<file path="config.mk">
export PLATFORM = ihp-sg13g2
export DESIGN_NAME = mem_stage_sb
export DESIGN_NICKNAME = d
export VERILOG_FILES = /design/src/rtl/mem_stage_pkg.sv /design/src/rtl/mem_sb_fifo.sv /design/src/rtl/mem_stage_sb.sv
export SDC_FILE = /design/constraint.sdc
export NUM_CORES = 1
export LEC_CHECK = 0
export CORE_MARGIN = 24
export CORE_UTILIZATION = 26
export DETAILED_ROUTE_END_ITERATION = 7
export DONT_BUFFER_PORTS = 1
export PLACE_DENSITY_LB_ADDON = 0.25
export SETUP_SLACK_MARGIN = 0.1
export SYNTH_ARGS = -nofsm -noshare
export SYNTH_HDL_FRONTEND = slang
export SYNTH_SLANG_ARGS = --single-unit
</file>
<file path="constraint.sdc">
create_clock -name clk -period 3.6 [get_ports clk]
set_clock_uncertainty 0.15 [all_clocks]
set_input_delay 0.54 -clock clk [delete_from_list [all_inputs] [get_ports clk]]
set_output_delay 0.54 -clock clk [all_outputs]
set_load 0.02 [all_outputs]
</file>
<file path="src/rtl/mem_stage_pkg.sv">
// rtl/mem_stage_pkg.sv - shared types and constants for the memory stage
// Purpose: load FSM state encoding and control-bus bit positions used by
//          mem_stage_sb and mem_sb_fifo.
// Ports:   none (package).
package mem_stage_pkg;

  typedef enum logic [1:0] {
    ST_IDLE    = 2'd0,
    ST_LD_REQ  = 2'd1,
    ST_LD_WAIT = 2'd2
  } mem_state_e;

  localparam int CM_LOAD_BIT  = 0;
  localparam int CM_STORE_BIT = 1;

endpackage

</file>
<file path="src/rtl/mem_sb_fifo.sv">
// rtl/mem_sb_fifo.sv - store buffer: circular storage, pointers, count, forwarding match
// Purpose: holds committed stores {addr, data} until they drain to memory.
//          Under MEM_SB_FWD_EN a match port reports the youngest entry whose
//          address equals match_addr; without the macro no comparators exist.
// Ports:
//   clk, rst               clock, asynchronous active-low reset
//   push, push_addr/data   write at tail
//   pop                    retire head
//   head_addr/head_data    oldest entry
//   count                  occupied entries
//   match_addr/hit/data    forwarding lookup (MEM_SB_FWD_EN only)
module mem_sb_fifo
  import mem_stage_pkg::*;
#(
  parameter int XLEN     = 32,
  parameter int SB_DEPTH = 4
) (
  input  logic                       clk,
  input  logic                       rst,
  input  logic                       push,
  input  logic [XLEN-1:0]            push_addr,
  input  logic [XLEN-1:0]            push_data,
  input  logic                       pop,
  output logic [XLEN-1:0]            head_addr,
  output logic [XLEN-1:0]            head_data,
  output logic [$clog2(SB_DEPTH):0]  count
`ifdef MEM_SB_FWD_EN
  ,
  input  logic [XLEN-1:0]            match_addr,
  output logic                       match_hit,
  output logic [XLEN-1:0]            match_data
`endif
);

  localparam int PW = $clog2(SB_DEPTH);
  localparam int CW = PW + 1;

  logic [PW-1:0]   head_q, head_d;
  logic [PW-1:0]   tail_q, tail_d;
  logic [CW-1:0]   count_q, count_d;
  logic [XLEN-1:0] addr_mem [SB_DEPTH];
  logic [XLEN-1:0] data_mem [SB_DEPTH];

  // Depth is a power of two, so pointer overflow is the modulo wrap.
  always_comb begin
    head_d  = head_q;
    tail_d  = tail_q;
    count_d = count_q;
    if (push) tail_d = tail_q + 1'b1;
    if (pop)  head_d = head_q + 1'b1;
    case ({push, pop})
      2'b10:   count_d = count_q + 1'b1;
      2'b01:   count_d = count_q - 1'b1;
      default: count_d = count_q;
    endcase
  end

  always_ff @(posedge clk or negedge rst) begin
    if (!rst) begin
      head_q  <= '0;
      tail_q  <= '0;
      count_q <= '0;
    end else begin
      head_q  <= head_d;
      tail_q  <= tail_d;
      count_q <= count_d;
    end
  end

  // Contents need no reset: count=0 makes every slot dead.
  always_ff @(posedge clk) begin
    if (push) begin
      addr_mem[tail_q] <= push_addr;
      data_mem[tail_q] <= push_data;
    end
  end

  assign head_addr = addr_mem[head_q];
  assign head_data = data_mem[head_q];
  assign count     = count_q;

`ifdef MEM_SB_FWD_EN
  logic [PW-1:0] scan_idx;

  // Walk oldest to youngest so the last live hit is the youngest store.
  always_comb begin
    match_hit  = 1'b0;
    match_data = '0;
    scan_idx   = head_q;
    for (int i = 0; i < SB_DEPTH; i++) begin
      scan_idx = head_q + PW'(i);
      if ((CW'(i) < count_q) && (addr_mem[scan_idx] == match_addr)) begin
        match_hit  = 1'b1;
        match_data = data_mem[scan_idx];
      end
    end
  end
`endif

endmodule

</file>
<file path="src/rtl/mem_stage_sb.sv">
// rtl/mem_stage_sb.sv - pipeline memory stage with store buffer and load FSM
// Purpose: registers ALU/flag/writeback results (latency 1), buffers stores and
//          drains them to memory when idle, and runs loads through
//          IDLE -> LD_REQ -> LD_WAIT. Optional macro MEM_SB_FWD_EN enables
//          store-to-load forwarding from the buffer.
// Ports:
//   clk, rst                    clock, asynchronous active-low reset
//   stall                       hold registered outputs, block acceptance
//   in_valid/in_ready           op handshake
//   alu_in, wdata_in, Z_in      op payload; cntrl_m_in bit0 load, bit1 store
//   cntrl_w_in                  writeback control passed through
//   out_valid, alu_out, mem_out, Z_out, cntrl_w_out   registered results
//   dmem_req/we/addr/wdata      memory request; dmem_gnt accepts it
//   dmem_rvalid/dmem_rdata      load return
//   sb_count                    store-buffer occupancy
module mem_stage_sb
  import mem_stage_pkg::*;
#(
  parameter int XLEN     = 32,
  parameter int SB_DEPTH = 4,
  parameter int CTRL_W   = 16
) (
  input  logic                       clk,
  input  logic                       rst,
  input  logic                       stall,
  input  logic                       in_valid,
  output logic                       in_ready,
  input  logic [XLEN-1:0]            alu_in,
  input  logic [XLEN-1:0]            wdata_in,
  input  logic [3:0]                 Z_in,
  input  logic [CTRL_W-1:0]          cntrl_m_in,
  input  logic [CTRL_W-1:0]          cntrl_w_in,
  output logic                       out_valid,
  output logic [XLEN-1:0]            alu_out,
  output logic [XLEN-1:0]            mem_out,
  output logic [3:0]                 Z_out,
  output logic [CTRL_W-1:0]          cntrl_w_out,
  output logic                       dmem_req,
  output logic                       dmem_we,
  output logic [XLEN-1:0]            dmem_addr,
  output logic [XLEN-1:0]            dmem_wdata,
  input  logic                       dmem_gnt,
  input  logic                       dmem_rvalid,
  input  logic [XLEN-1:0]            dmem_rdata,
  output logic [$clog2(SB_DEPTH):0]  sb_count
);

  localparam int CW = $clog2(SB_DEPTH) + 1;

  mem_state_e        state_q, state_d;
  logic              out_valid_q, out_valid_d;
  logic [XLEN-1:0]   alu_out_q, alu_out_d;
  logic [XLEN-1:0]   mem_out_q, mem_out_d;
  logic [3:0]        z_out_q, z_out_d;
  logic [CTRL_W-1:0] cntrl_w_out_q, cntrl_w_out_d;
  // Load context captured at acceptance; ld_alu doubles as the read address.
  logic [XLEN-1:0]   ld_alu_q, ld_alu_d;
  logic [3:0]        ld_z_q, ld_z_d;
  logic [CTRL_W-1:0] ld_cw_q, ld_cw_d;
  // Read data that returned while stalled waits here until the stall clears.
  logic [XLEN-1:0]   ld_data_q, ld_data_d;
  logic              ld_pend_q, ld_pend_d;
  // Keeps in_ready low until the first edge after reset release.
  logic              rdy_en_q;

  logic              is_load, is_store, accept;
  logic              sb_push, sb_pop;
  logic [XLEN-1:0]   sb_head_addr, sb_head_data;
  logic              unused_cm;

  assign is_load   = cntrl_m_in[CM_LOAD_BIT];
  assign is_store  = cntrl_m_in[CM_STORE_BIT] & ~cntrl_m_in[CM_LOAD_BIT];
  assign unused_cm = ^cntrl_m_in;

`ifdef MEM_SB_FWD_EN
  logic              fwd_hit;
  logic [XLEN-1:0]   fwd_data;
`endif

  mem_sb_fifo #(
    .XLEN     (XLEN),
    .SB_DEPTH (SB_DEPTH)
  ) u_sb (
    .clk        (clk),
    .rst        (rst),
    .push       (sb_push),
    .push_addr  (alu_in),
    .push_data  (wdata_in),
    .pop        (sb_pop),
    .head_addr  (sb_head_addr),
    .head_data  (sb_head_data),
    .count      (sb_count)
`ifdef MEM_SB_FWD_EN
    ,
    .match_addr (alu_in),
    .match_hit  (fwd_hit),
    .match_data (fwd_data)
`endif
  );

  always_comb begin
    state_d       = state_q;
    out_valid_d   = stall ? out_valid_q : 1'b0;
    alu_out_d     = alu_out_q;
    mem_out_d     = mem_out_q;
    z_out_d       = z_out_q;
    cntrl_w_out_d = cntrl_w_out_q;
    ld_alu_d      = ld_alu_q;
    ld_z_d        = ld_z_q;
    ld_cw_d       = ld_cw_q;
    ld_data_d     = ld_data_q;
    ld_pend_d     = ld_pend_q;
    in_ready      = 1'b0;
    dmem_req      = 1'b0;
    dmem_we       = 1'b0;
    dmem_addr     = '0;
    dmem_wdata    = '0;
    sb_push       = 1'b0;
    sb_pop        = 1'b0;

    // A pending load result owns the output registers, so nothing new enters.
    if (rdy_en_q && !stall && (state_q == ST_IDLE) && !ld_pend_q) begin
      if (is_load) begin
`ifdef MEM_SB_FWD_EN
        in_ready = 1'b1;
`else
        in_ready = (sb_count == '0);
`endif
      end else if (is_store) begin
        // Uses registered count: a same-cycle pop never makes room.
        in_ready = (sb_count < CW'(SB_DEPTH));
      end else begin
        in_ready = 1'b1;
      end
    end
    accept = in_valid && in_ready;

    case (state_q)
      ST_IDLE: begin
        if (sb_count != '0) begin
          dmem_req   = 1'b1;
          dmem_we    = 1'b1;
          dmem_addr  = sb_head_addr;
          dmem_wdata = sb_head_data;
          sb_pop     = dmem_gnt;
        end
        if (accept && is_load) begin
`ifdef MEM_SB_FWD_EN
          if (fwd_hit) begin
            out_valid_d   = 1'b1;
            alu_out_d     = alu_in;
            mem_out_d     = fwd_data;
            z_out_d       = Z_in;
            cntrl_w_out_d = cntrl_w_in;
          end else
`endif
          begin
            state_d  = ST_LD_REQ;
            ld_alu_d = alu_in;
            ld_z_d   = Z_in;
            ld_cw_d  = cntrl_w_in;
          end
        end else if (accept) begin
          out_valid_d   = 1'b1;
          alu_out_d     = alu_in;
          mem_out_d     = '0;
          z_out_d       = Z_in;
          cntrl_w_out_d = cntrl_w_in;
          sb_push       = is_store;
        end
        if (ld_pend_q && !stall) begin
          out_valid_d   = 1'b1;
          alu_out_d     = ld_alu_q;
          mem_out_d     = ld_data_q;
          z_out_d       = ld_z_q;
          cntrl_w_out_d = ld_cw_q;
          ld_pend_d     = 1'b0;
        end
      end
      ST_LD_REQ: begin
        dmem_req  = 1'b1;
        dmem_addr = ld_alu_q;
        if (dmem_gnt) state_d = ST_LD_WAIT;
      end
      ST_LD_WAIT: begin
        if (dmem_rvalid) begin
          state_d = ST_IDLE;
          if (!stall) begin
            out_valid_d   = 1'b1;
            alu_out_d     = ld_alu_q;
            mem_out_d     = dmem_rdata;
            z_out_d       = ld_z_q;
            cntrl_w_out_d = ld_cw_q;
          end else begin
            ld_pend_d = 1'b1;
            ld_data_d = dmem_rdata;
          end
        end
      end
      default: state_d = ST_IDLE;
    endcase
  end

  always_ff @(posedge clk or negedge rst) begin
    if (!rst) begin
      state_q       <= ST_IDLE;
      out_valid_q   <= 1'b0;
      alu_out_q     <= '0;
      mem_out_q     <= '0;
      z_out_q       <= '0;
      cntrl_w_out_q <= '0;
      ld_alu_q      <= '0;
      ld_z_q        <= '0;
      ld_cw_q       <= '0;
      ld_data_q     <= '0;
      ld_pend_q     <= 1'b0;
      rdy_en_q      <= 1'b0;
    end else begin
      state_q       <= state_d;
      out_valid_q   <= out_valid_d;
      alu_out_q     <= alu_out_d;
      mem_out_q     <= mem_out_d;
      z_out_q       <= z_out_d;
      cntrl_w_out_q <= cntrl_w_out_d;
      ld_alu_q      <= ld_alu_d;
      ld_z_q        <= ld_z_d;
      ld_cw_q       <= ld_cw_d;
      ld_data_q     <= ld_data_d;
      ld_pend_q     <= ld_pend_d;
      rdy_en_q      <= 1'b1;
    end
  end

  assign out_valid   = out_valid_q;
  assign alu_out     = alu_out_q;
  assign mem_out     = mem_out_q;
  assign Z_out       = z_out_q;
  assign cntrl_w_out = cntrl_w_out_q;

endmodule
</file>
* Word-level counts from Yosys, hierarchy flattened
Memory sizes are Yosys's and may differ from the RTL's.
Cells that the tools add are included.
** Word-level totals
- Bits in writable memories :: 256
- Output and inout bits :: 155
- Input port bits :: 138
- Memories kept :: 2
- Logic and storage cells :: 111
- Bits in registers :: 180
** Memory list
- u_sb.addr_mem :: depth 4, bits a word 32, read ports 1, clocked after memory_dff 0, write ports 1, RTL line mem_sb_fifo.sv:41 : logic [XLEN-1:0] addr_mem [SB_DEPTH];
- u_sb.data_mem :: depth 4, bits a word 32, read ports 1, clocked after memory_dff 0, write ports 1, RTL line mem_sb_fifo.sv:42 : logic [XLEN-1:0] data_mem [SB_DEPTH];
** Cells by class
- Multiplexer cells :: 57
- Equal/unequal tests :: 12
- Order comparisons :: 1
- $add $sub $neg :: 4
- Bitwise gates (word level) :: 2
- Reduce and logical (&&, ||, !) cells :: 18
** Operator list (count)
- $mux 32 :: 13
- $pmux 32 s2 :: 3
- $mux 16 :: 5
- $pmux 16 s2 :: 1
- $mux 1 :: 21
- $mux 4 :: 5
- $ne 2x2->1 const B :: 4
- $pmux 4 s2 :: 1
- $logic_and 1x1->1 :: 6
- $mux 2 :: 3
- $ne 3x2->1 const B :: 2
- $pmux 1 s2 :: 3
- $pmux 2 s3 :: 1
- $pmux 3 s2 :: 1
- $reduce_and 3->1 :: 2
- $reduce_and 5->1 :: 1
- $add 2x1->2 const B :: 2
- $eq 2x1->1 const B :: 2
- $eq 2x2->1 const B :: 2
- $ne 2x1->1 const B :: 2
- $reduce_and 4->1 :: 1
- $reduce_bool 2->1 :: 2
- $add 3x1->3 const B :: 1
- $logic_not 3->1 :: 1
- other kinds (8) :: 9

* Depth between registers and ports, before layout
Gate-level depths: netlist of run 1.
- Depth after elaboration :: 11
- Gate-level depth with buffers :: 11
- Depth with buffers taken out :: 5

* Cells and area by module
From an unflattened synthesis of run 1, not the netlist that was laid out.
** Second synthesis, totals
- Cell total of the unflattened synthesis :: 1286
- Area total of the unflattened synthesis :: 36171.2 um2
** Modules (own cells, without submodules)
- mem_sb_fifo :: area each 21531.4 um2, sequential area each 12884.1 um2, instances 1, cells each 649
- mem_stage_sb :: area each 14639.8 um2, sequential area each 8475.1 um2, instances 1, cells each 637

* Least setup slack after synthesis of run 1
OpenSTA, ideal clock, no wires.
- Path kind :: input to register
- Start point :: input port stall
- End point :: register z_out_q[0], in the netlist Z_out[0]
- Path slack :: 1769 ps
- Stages :: 10
- Data arrival time :: 1559 ps
- Path buffers :: 5
- Data required time :: 3328 ps
- Setup time :: 122 ps
- Path through :: buf_4 nor3_2 and4_1 buf_2 a21oi_1 nor4_2 buf_4 buf_16 buf_16 mux2_1
** Between the ends
- Longest elaborated chain between the ends :: 9
- Elaborated cells on any way between the ends :: 14
- Classes of those cells :: eq/ne (3); mux (3); reduce/logical (8)
** Ends and longest elaborated chain
- start: declaration :: RTL line mem_stage_sb.sv:25 : input logic stall,
- $logic_not 1->1
- $logic_and 1x1->1 (3 in series) :: RTL line mem_stage_sb.sv:122 : if (rdy_en_q && !stall && (state_q == ST_IDLE) && !ld_pend_q) begin
- $mux 1 :: RTL line mem_stage_sb.sv:122
- $logic_and 1x1->1 :: RTL line mem_stage_sb.sv:136 : accept = in_valid && in_ready;
- $logic_and 1x1->1 :: RTL line mem_stage_sb.sv:147 : if (accept && is_load) begin
- $ne 3x2->1 (no source line)
- $reduce_and 5->1 (no source line)
- end signal: assignment :: RTL line mem_stage_sb.sv:223 : z_out_q <= z_out_d;
- end: declaration :: RTL line mem_stage_sb.sv:54 : logic [3:0] z_out_q, z_out_d;
Several ways; a longest one is shown, not always the timed one.
A chain may end at the register's enable or synchronous reset.

* Final worst setup path of run 1
- Start point :: register u_sb.count_q[0], in the netlist u_sb.count[0]
- End point :: output port dmem_addr[7]
** Between the ends
- Longest elaborated chain between the ends :: 3
** Ends and longest elaborated chain
- start: declaration :: RTL line mem_sb_fifo.sv:40 : logic [CW-1:0] count_q, count_d;
- start signal: assignment :: RTL line mem_sb_fifo.sv:66 : count_q <= count_d;
- $reduce_bool 3->1 :: RTL line mem_stage_sb.sv:140 : if (sb_count != '0) begin
- $mux 32 :: RTL line mem_stage_sb.sv:140
- $pmux 32 s2 :: RTL line mem_stage_sb.sv:138 : case (state_q)
- end: declaration :: RTL line mem_stage_sb.sv:40 : output logic [XLEN-1:0] dmem_addr,
No other way between the ends.

==> summary.md, run 1 <==
| Metric | Value |
|---|---|
| Critical Path End Type | `primary output` |
| Crit-path leading delay family | `buffers and inverters` |
| Yosys warns | `1` |
| Share of cells above drive strength 1 | `5.56%` |
| Total setup buffers inserted after CTS | `0` |
| Crit Path Max Fanout | `8` |
| Highest metal used | `Metal4` |
| Clock slew at reported path FFs | `0.03 ns` |
| Hold Fails Final Rpt | `0` |
| Worst skew pair latency | `0.30 ns` |
| Leakage | `6390 nW` |
| Cts repair resizes | `0` |
| WL Metal3 | `35500 µm` |
| Post-synth cell types | `33` |
| Area contributors post-synth | `dfrbpq_1, mux2_1, mux4_1` |
| CTS buffer count | `64` |
| Vias in the first global route | `12.2k` |
| Setup TNS | `0 ns` |
| Most used cell along the critical path | `buf_1` |
| Via-to-Cell Ratio | `6.44` |
| Gr ovfl total | `0` |
| Startpoint types | `flop` |
| Worst min path class | `flop to flop` |
| Pwr per Cell Area | `386 nW/µm²` |
| DR pass1 iterations | `4` |
| Worst reg2reg setup slack | `1.25 ns` |
| Dpl hpwl | `54100 µm` |
| Total GRT Usage | `5.22%` |
| Setup violations, final | `0` |
| CP peak stage delay | `0.36 ns` |
| Hold Buf Count CTS | `0` |
| Seq cells post-synth | `436` |
| Initial antenna violation count | `0` |
| Status | `complete, no violations` |
| Required @ worst endpoint | `2.91 ns` |
| Clock root buffer | `buf_16` |
| Wl on Metal2 | `36000 µm` |
| Post-DRT Antenna Nets | `0` |
| Post-Syn Area per Cell | `27.1 µm²` |
| Max_cap viols | `0` |
| Max Transition Viols Final | `0` |
| Core box area | `138000 µm²` |
| First-pass GRT wire length | `104000 µm` |
| Slowest-stage cell, CP | `dfrbpq_1` |
| Max_slew headroom | `72.1%` |
| Total power | `15.6 mW` |
| CTS Sinks | `436` |
| Top-area cell type share of the netlist area | `58.9%` |
| Inst Count DP | `1589` |
| Synth Cell Area | `36300 µm²` |
| Final #Nets | `1793` |
| Fin util | `29.1%` |
| Largest net degree at the start of global routing | `181` |
| Row count | `98` |
| Starting Density | `26.2%` |
| WHS | `0.164 ns` |
| Die Width | `422 µm` |
| IO Port Bufs | `0` |
| Crit share post-route | `75.1%` |
| Max-fanout violation count | `0` |
| N_diodes | `0` |
| Synthesized instance count | `1339` |
| Top-level I/O count | `293` |
| RSZ-0062 raised after global routing | `no` |
| Post-Route WL | `71900 µm` |
| Max VDD drop | `3.48 mV` |
| Wire per inst | `43.4 µm` |
| Final Non-Filler Cells | `1655` |
| CP Data Arrival Time | `2.01 ns` |
| Clk buf depth | `3` |
| DR DRC count | `0` |
| Chip height | `422 µm` |
| Worst slew pin tran | `0.698 ns` |
| Largest area contributor in the netlist | `dfrbpq_1` |
| CTS tree | `done` |
| RePlAce Congestion | `0.533` |
| Post-route minimum period | `2.70 ns` |
| Routed vias | `10.7k` |
| Die ar. | `178000 µm²` |
| Starting DRT DRC Count | `303` |
| Area grow syn2layout | `11.0%` |
| Seq/Total Area, Yosys | `58.9%` |
| H-tree depth | `3` |
| CP Cell Sequence | `or3_1 -> and2_1 -> buf_1 -> buf_1 -> a22oi_1 -> inv_1` |
| Buf+Inv Stages, Crit Path | `3` |
| Fmax | `0.370 GHz` |
| Metal4 WL | `311 µm` |
| Critical path class | `flop to primary output` |
| Tap cells | `0` |
| Fillers | `8793` |
[cell type report]
class                      instances  area, µm²  share of cell area (%)
multi-input combinational        698      12700                    31.6
clock inverter                     1       10.9                  0.0270
tie                              257       1870                    4.63
inverter                          68        370                   0.919
timing repair buffer             130        991                    2.46
clock buffer                      65       2950                    7.32
sequential                       436      21400                    53.0
[flip-flops by register name, indices dropped and copies added, names as in the netlist]
register,cells
u_sb.head_q,2
ld_data_q,32
Z_out,4
ld_z_q,4
u_sb.count,3
rdy_en_q,1
u_sb.data_mem,128
cntrl_w_out,16
u_sb.tail_q,2
out_valid,1
alu_out,32
ld_pend_q,1
state_q,2
ld_cw_q,16
ld_alu_q,32
u_sb.addr_mem,128
mem_out,32
[metal layers]
layer,up-vias,track usage (%)
Metal1,5592,-
Metal2,5028,11.7
Metal3,42,9.32
Metal4,0,0
Metal5,-,0
[cells by family after synthesis]
| family | Yosys count | share of synthesized area, % |
|---|---|---|
| AO/OA/AOI/OAI | 75 | 2.23 |
| XOR/XNOR | 6 | 0.240 |
| buffers and inverters | 204 | 6.04 |
| multiplexers | 540 | 30.5 |
| flip-flops | 436 | 58.9 |
| AND/OR/NAND/NOR | 77 | 2.10 |
| other | 1 | 0.0200 |
[final timing paths]
kind,start,endpoint,cells past startpoint
worst max-delay path,u_sb.count[0]$_DFFE_PN0P_,dmem_addr[7],6
worst min register to register,ld_z_q[0]$_DFFE_PN0P_,ld_z_q[0]$_DFFE_PN0P_,1
worst max register to register,u_sb.count[0]$_DFFE_PN0P_,ld_alu_q[5]$_DFFE_PN0P_,8
max in group asynchronous,rst,ld_data_q[29]$_DFFE_PN0P_,0
min in group asynchronous,rst,ld_alu_q[18]$_DFFE_PN0P_,0
worst min-delay path,ld_z_q[0]$_DFFE_PN0P_,ld_z_q[0]$_DFFE_PN0P_,1
[report_power, final]
part | internal (mW) | switching (mW)
sequential | 8.24 | 0.699
clock | 2.63 | 1.46
combinational | 1.54 | 0.987
total | 12.4 | 3.15
[cell usage after synthesis, drive strengths merged]
cell	instances
mux2	476
dfrbpq	436
buf	136
a22oi	68
inv	68
mux4	64
and2	36
nand2	6
nand3	6
nor2	6
xnor2	5
nand2b	3
nand3b	3
nor2b	3
nor4	3
o21ai	3
or2	3
a21o	2
a21oi	2
and4	2
nor3	2
or3	2
and3	1
nand4	1
tiehi	1
xor2	1
[cell usage in the layout (no fill, tap or decap), types with 3 or more instances in the layout]
cell type	synthesis	routed
nor2_1	5	5
inv_1	68	68
dfrbpq_1	436	436
nand2_1	5	5
a22oi_1	68	68
buf_1	68	110
or2_1	3	3
mux4_1	64	64
nand3_1	6	6
buf_16	13	65
xnor2_1	5	5
and2_1	36	36
nand2b_1	3	3
o21ai_1	3	3
mux2_1	476	476
buf_2	23	18
tiehi	1	257
nand3b_1	3	3
nor2b_1	3	3
[per-stage QoR]
step           area, µm²  setup slack (ns)
2_1_floorplan      38100              1.77
3_3_place_gp       37300             0.945
3_5_place_dp       37300             0.914
4_1_cts            40300             0.695
5_1_grt            40300             0.562
6_report           40300             0.895
[worst reg2reg max path: cells and delay by family, from the launching register on]
family | cells | stage delay (ns)
buffers and inverters | 4 | 1.09
DFF | 1 | 0.32
muxes | 1 | 0.22
and+or+nand+nor | 3 | 0.45
No activity file was read; power rests on OpenSTA's default activity.
==> inputs of run 2 (changes only) <==
==> constraint.sdc (replaced) <==
create_clock -name clk -period 2.7 [get_ports clk]
set_clock_uncertainty 0.15 [all_clocks]
set_input_delay 0.405 -clock clk [delete_from_list [all_inputs] [get_ports clk]]
set_output_delay 0.405 -clock clk [all_outputs]
set_load 0.02 [all_outputs]
==> run 2 against run 1 <==
Against the previous run: utilization increased by 1.3 points; setup slack lost 0.50 ns; combinational power increased by 40%; sequential share of layout area decreased by 2.2 points; hold slack worse by 0.081 ns; first-iteration DRC count is 18% higher; sequential power increased by 33%; via count increased by 3.0%; largest cell class unchanged; largest power group unchanged.
==> summary.md, run 2 (synthesis gave the netlist of run 1 again) <==
| Metric | Value |
|---|---|
| Total power | `20.9 mW (+34%)` |
| Total GRT Usage | `5.20% (-0.022 points)` |
| Max Transition Viols Final | `0 (unchanged)` |
| Biggest regs | `u_sb.addr_mem (128), u_sb.data_mem (128)` |
| Status | `complete, no violations` |
| Die ar. | `178000 µm² (unchanged)` |
| Max-fanout violation count | `0 (unchanged)` |
| Worst skew pair latency | `0.30 ns (about the same)` |
| Top-level I/O count | `293 (unchanged)` |
| Largest net degree at the start of global routing | `181 (unchanged)` |
| Starting DRT DRC Count | `359 (+18%)` |
| Worst slew pin tran | `0.718 ns (+0.0200 ns)` |
| Startpoint types | `flop` |
| DR DRC count | `0 (unchanged)` |
| H-tree depth | `3 (unchanged)` |
| Final Non-Filler Cells | `1757 (+6.2%)` |
| Wire per inst | `42.4 µm (-2.3%)` |
| Post-route minimum period | `2.31 ns` |
| Starting Density | `26.2% (unchanged)` |
| Wl on Metal2 | `38200 µm (+6.0%)` |
| Clk pwr share | `26.1% (-0.2 points)` |
| WL Metal3 | `36100 µm (+1.7%)` |
| CP Cell Sequence | `nor2b_1 -> buf_2 -> buf_8 -> buf_1 -> a22oi_1 -> inv_1` |
| Post-DRT Antenna Nets | `0 (unchanged)` |
| Crit share post-route | `85.4%` |
| Core box area | `138000 µm² (unchanged)` |
| Flop pwr share | `57.0% (-0.5 points)` |
| Critical Path End Type | `primary output` |
| CTS Sinks | `436 (unchanged)` |
| N_diodes | `0 (unchanged)` |
| Fmax | `0.433 GHz` |
| Clk buf depth | `3 (unchanged)` |
| Clock slew at reported path FFs | `0.03 ns (about the same)` |
| Gr ovfl total | `0 (unchanged)` |
| Setup violations, final | `0 (unchanged)` |
| Setup TNS | `0 ns (unchanged)` |
| Highest metal used | `Metal4` |
| Initial antenna violation count | `0 (unchanged)` |
| CP Data Arrival Time | `1.75 ns (-0.26 ns)` |
| Max_slew headroom | `71.3% (-0.80 points)` |
| Cell Int Power | `16.6 mW (+34%)` |
| Share of cells above drive strength 1 | `6.26% (+0.70 points)` |
| Net Switching | `4.22 mW (+34%)` |
| Inst Count DP | `1595 (+0.38%)` |
| DR pass1 iterations | `4 (unchanged)` |
| Metal4 WL | `202 µm (-35%)` |
| Post-Route WL | `74500 µm (+3.7%)` |
| Most common library cell in the layout ignoring fill and taps | `mux2_1` |
| Setup WS pre-CTS | `0.335 ns (-0.579 ns)` |
| Max VDD drop | `6.40 mV (+84%)` |
| Area grow syn2layout | `15.8%` |
| Worst min path class | `input pin to flop` |
| Combinational Power Share | `16.9% (+0.7 points)` |
| Dpl hpwl | `53500 µm (-1.1%)` |
| CTS buffer count | `64 (unchanged)` |
| Critical path class | `flop to primary output` |
| Die Width | `422 µm (unchanged)` |
| Final #Nets | `1895 (+5.7%)` |
| CTS tree | `done` |
| IO Port Bufs | `0 (unchanged)` |
| Clock root buffer | `buf_16` |
| Setup ws final | `0.393 ns (-0.502 ns)` |
| Commonest non-fill, non-tap cells in the layout | `mux2_1, dfrbpq_1, tiehi, buf_1, dlygate4sd3_1` |
| Leakage | `6320 nW (-1.0%)` |
| Switch share | `20.2% (about the same)` |
| Slowest-stage cell, CP | `nor2b_1` |
| Max_cap viols | `0 (unchanged)` |
| Chip height | `422 µm (unchanged)` |
| RePlAce Congestion | `0.535 (+0.26%)` |
| CP peak stage delay | `0.44 ns (+0.08 ns)` |
| First-pass GRT wire length | `103000 µm (-0.46%)` |
| Via-to-Cell Ratio | `6.25 (-3.0%)` |
| Hold Fails Final Rpt | `0 (unchanged)` |
| Required @ worst endpoint | `2.14 ns (-0.77 ns)` |
| RSZ-0062 raised after global routing | `no` |
| Crit Path Max Fanout | `8 (unchanged)` |
| Row count | `98 (unchanged)` |
| Tap cells | `0 (unchanged)` |
| Vias in the first global route | `12.1k (-0.80%)` |
| Routed vias | `11.0k (+3.0%)` |
| Pwr per Cell Area | `497 nW/µm² (+29%)` |
run 2: what timing repair did:
item | 4_1_cts | 5_1_grt
hold buffers | 26 | 70
resized for setup | 0 | 2
endpoints found under the hold margin | 30 | 96
setup endpoints to repair | 0 | 19
setup buffers | 0 | 0
run 2: per-layer routing:
layer | up-vias | track usage, %
Metal5 | - | 0
Metal4 | 0 | 0
Metal3 | 38 | 9.27
Metal2 | 5150 | 11.7
Metal1 | 5795 | -
run 2: worst max-delay path, delay by kind of cell, from the launching register on:
kind            cells  cell delay [ns]
simple gates        1             0.44
compound gates      1             0.13
buf+inv             4             0.61
flops               1             0.26
run 2: power by group through the flow:
| stage | registers, mW | clock network (mW) | logic (mW) |
|---|---|---|---|
| 3_3_place_gp | 12.0 | 0 | 3.47 |
| 2_1_floorplan | 11.7 | 0 | 2.98 |
| 6_report | 11.9 | 5.44 | 3.53 |
| 4_1_cts | 11.9 | 5.54 | 3.53 |
| 3_5_place_dp | 12.0 | 0 | 3.49 |
| 5_1_grt | 12.1 | 5.78 | 3.81 |
run 2: final cells by class:
cell class              count  area [µm²]
fillers                  8685       96300
flip-flops and latches    436       21400
multi-input cells         698       12700
clock buffers              65        2950
repair buffers            232        2720
tie cells                 257        1870
inverters                  68         370
clock inverters             1        10.9
run 2: worst paths after layout:
| path | start | end | slack (ns) | cells past startpoint |
|---|---|---|---|---|
| min in group asynchronous | rst | Z_out[3]$_DFFE_PN0P_ | 0.11 | 0 |
| max in group asynchronous | rst | ld_alu_q[0]$_DFFE_PN0P_ | 2.02 | 0 |
| worst min-delay path | alu_in[23] | u_sb.addr_mem[0][23]$_DFFE_PP_ | 0.08 | 1 |
| worst max-delay path | state_q[0]$_DFFE_PN0P_ | dmem_addr[7] | 0.39 | 6 |
| worst min register to register | u_sb.data_mem[0][16]$_DFFE_PP_ | u_sb.data_mem[0][16]$_DFFE_PP_ | 0.16 | 1 |
| worst max register to register | u_sb.count[1]$_DFFE_PN0P_ | alu_out[8]$_DFFE_PN0P_ | 0.49 | 7 |
run 2: metrics by stage:
stage          cell area (µm²)  hold WS, ns  utilization, %
5_1_grt                  42000     -0.00438            30.4
4_1_cts                  40900    0.0000583            29.5
6_report                 42000       0.0827            30.4
3_3_place_gp             37500        0.158            27.1
3_5_place_dp             37500        0.159            27.1
2_1_floorplan            38100        0.149               -
==> inputs of run 3 (changes only) <==
==> constraint.sdc (replaced) <==
create_clock -name clk -period 2.7 [get_ports clk]
set_clock_uncertainty 0.15 [all_clocks]
set_input_delay 0.27 -clock clk [delete_from_list [all_inputs] [get_ports clk]]
set_output_delay 0.27 -clock clk [all_outputs]
set_load 0.02 [all_outputs]
==> run 3 against run 2 <==
Against the previous run: the run now ends with hold timing unresolved; critical path type unchanged; sequential power hardly changed; maximum frequency is 1.3% lower; total power is 0.49% higher; combinational power is 1% higher; sequential share of layout area is 0.64 points lower; highest routed layer is now Metal5; setup slack worse by 0.030 ns; via count is 0.72% higher; register-to-register slack better by 0.02 ns; largest power group unchanged; first-iteration DRC count is 9.2% lower; largest cell class unchanged; hold slack worse by 0.10 ns; clock power hardly changed; flip-flop and latch count stayed put.
==> summary.md, run 3 (synthesis gave the netlist of run 1 again) <==
| Metric | Value |
|---|---|
| Worst min path class | `input pin to asynchronous set/reset pin` |
| Row count | `98 (unchanged)` |
| Post-Route WL | `72900 µm (-2.2%)` |
| Critical path class | `flop to primary output` |
| Initial antenna violation count | `1 (+1)` |
| Setup ws final | `0.363 ns (-0.0305 ns)` |
| Hold Fails Final Rpt | `8 (+8)` |
| Wire per inst | `40.7 µm (-4.0%)` |
| Max_cap viols | `0 (unchanged)` |
| Core box area | `138000 µm² (unchanged)` |
| Setup WS pre-CTS | `0.476 ns (+0.141 ns)` |
| Chip height | `422 µm (unchanged)` |
| First-pass GRT wire length | `106000 µm (+2.3%)` |
| Most used cell along the critical path | `buf_1` |
| Most common library cell in the layout ignoring fill and taps | `mux2_1` |
| Post-DRT Antenna Nets | `0 (unchanged)` |
| Die ar. | `178000 µm² (unchanged)` |
| Inst Count DP | `1597 (+0.13%)` |
| Gr ovfl total | `0 (unchanged)` |
| Clock slew at reported path FFs | `0.03 ns (about the same)` |
| Leakage | `6290 nW (-0.47%)` |
| Slowest-stage cell, CP | `dfrbpq_1` |
| Tap cells | `0 (unchanged)` |
| Fmax | `0.428 GHz (-1.3%)` |
| CP Data Arrival Time | `1.92 ns (+0.17 ns)` |
| Dpl hpwl | `54000 µm (+1.0%)` |
| Critical Path End Type | `primary output` |
| Required @ worst endpoint | `2.28 ns (+0.14 ns)` |
| Final Non-Filler Cells | `1789 (+1.8%)` |
| Via-to-Cell Ratio | `6.18 (-1.1%)` |
| Startpoint types | `flop` |
| CP peak stage delay | `0.35 ns (-0.09 ns)` |
| Starting DRT DRC Count | `326 (-9.2%)` |
| CP Cell Sequence | `or3_1 -> and2_1 -> buf_2 -> buf_1 -> buf_1 -> a22oi_1 -> inv_1` |
| DR DRC count | `0 (unchanged)` |
| Starting Density | `26.2% (unchanged)` |
| CTS Sinks | `436 (unchanged)` |
| Routed vias | `11.1k (+0.72%)` |
| Max Transition Viols Final | `0 (unchanged)` |
| DR pass1 iterations | `4 (unchanged)` |
| Total GRT Usage | `5.27% (+0.079 points)` |
| Dpl cell area | `37500 µm² (+0.13%)` |
| Share of cells above drive strength 1 | `6.09% (-0.17 points)` |
| IO Port Bufs | `0 (unchanged)` |
| Worst slew pin tran | `0.498 ns (-0.220 ns)` |
| Commonest non-fill, non-tap cells in the layout | `mux2_1, dfrbpq_1, tiehi, dlygate4sd3_1, buf_1` |
| Setup violations, final | `0 (unchanged)` |
| Max VDD drop | `3.57 mV (-44%)` |
| Crit Path Max Fanout | `8 (unchanged)` |
| RSZ-0062 raised after global routing | `no` |
| CTS tree | `done` |
| Total setup buffers inserted after CTS | `0 (unchanged)` |
| Largest net degree at the start of global routing | `181 (unchanged)` |
| Setup TNS | `0 ns (unchanged)` |
| RePlAce Congestion | `0.537 (+0.47%)` |
| Area grow syn2layout | `17.2%` |
| Crit share post-route | `86.6% (+1.1 points)` |
| Clk buf depth | `3 (unchanged)` |
| Post-route minimum period | `2.34 ns (+0.0305 ns)` |
| Total power | `21.0 mW (+0.49%)` |
| Status | `finished with violations` |
| Die Width | `422 µm (unchanged)` |
| Pwr per Cell Area | `493 nW/µm² (-0.77%)` |
| Biggest regs | `u_sb.addr_mem (128), u_sb.data_mem (128)` |
| WHS | `-0.0193 ns (-0.102 ns)` |
| Worst skew pair latency | `0.30 ns (about the same)` |
| Failing checks | `hold timing` |
| Buf+Inv Stages, Crit Path | `4 (unchanged)` |
| Top-level I/O count | `293 (unchanged)` |
| Final #Nets | `1927 (+1.7%)` |
| Clock root buffer | `buf_16` |
| Crit-path leading delay family | `buffers and inverters` |
| Max_slew headroom | `80.1% (+8.8 points)` |
| Vias in the first global route | `12.6k (+4.0%)` |
| Max-fanout violation count | `0 (unchanged)` |
| Fin area | `42500 µm² (+1.3%)` |
| N_diodes | `0 (unchanged)` |
| CTS buffer count | `64 (unchanged)` |
| H-tree depth | `3 (unchanged)` |
run 3: layout make-up:
cell class / instances / area (µm²)
clock inverter: 1 / 10.9
timing repair buffer: 264 / 3260
sequential: 436 / 21400
inverter: 68 / 370
fill: 8685 / 95800
tie: 257 / 1870
multi-input combinational: 698 / 12700
clock buffer: 65 / 2950
run 3: power breakdown:
part	switching (mW)	internal (mW)
Sequential	0.952	11.0
Clock	1.95	3.50
Combinational	1.39	2.18
Total	4.29	16.7
run 3: stage by stage:
step           hold WS [ns]  util (%)
6_report            -0.0193      30.8
3_3_place_gp          0.158      27.1
2_1_floorplan         0.149         -
5_1_grt             0.00670      30.8
4_1_cts             0.00517      30.7
3_5_place_dp          0.159      27.1
run 3: timing repair:
item,in CTS,in global routing
hold buffers,125,1
endpoints found under the setup margin,0,0
gates resized for setup,0,0
hold endpoints to repair,430,4
run 3: worst paths after layout:
| kind | depth (start not counted) | start | to | slack (ns) |
|---|---|---|---|---|
| worst min register to register | 1 | u_sb.addr_mem[3][30]$_DFFE_PP_ | u_sb.addr_mem[3][30]$_DFFE_PP_ | 0.16 |
| max in group asynchronous | 1 | rst | ld_alu_q[16]$_DFFE_PN0P_ | 1.93 |
| worst min-delay path | 0 | rst | alu_out[21]$_DFFE_PN0P_ | -0.02 |
| min in group clk | 3 | cntrl_m_in[1] | u_sb.count[1]$_DFFE_PN0P_ | 0.07 |
| worst max register to register | 7 | u_sb.count[0]$_DFFE_PN0P_ | cntrl_w_out[3]$_DFFE_PN0P_ | 0.51 |
| worst max-delay path | 7 | u_sb.count[0]$_DFFE_PN0P_ | dmem_addr[11] | 0.36 |
run 3: metal layers:
metal   track usage, %  wire [µm]  up-vias
Metal1               -          -     5850
Metal2            12.0      37400     5170
Metal3            9.29      35200       40
Metal4               0        189        2
Metal5               0         14        -
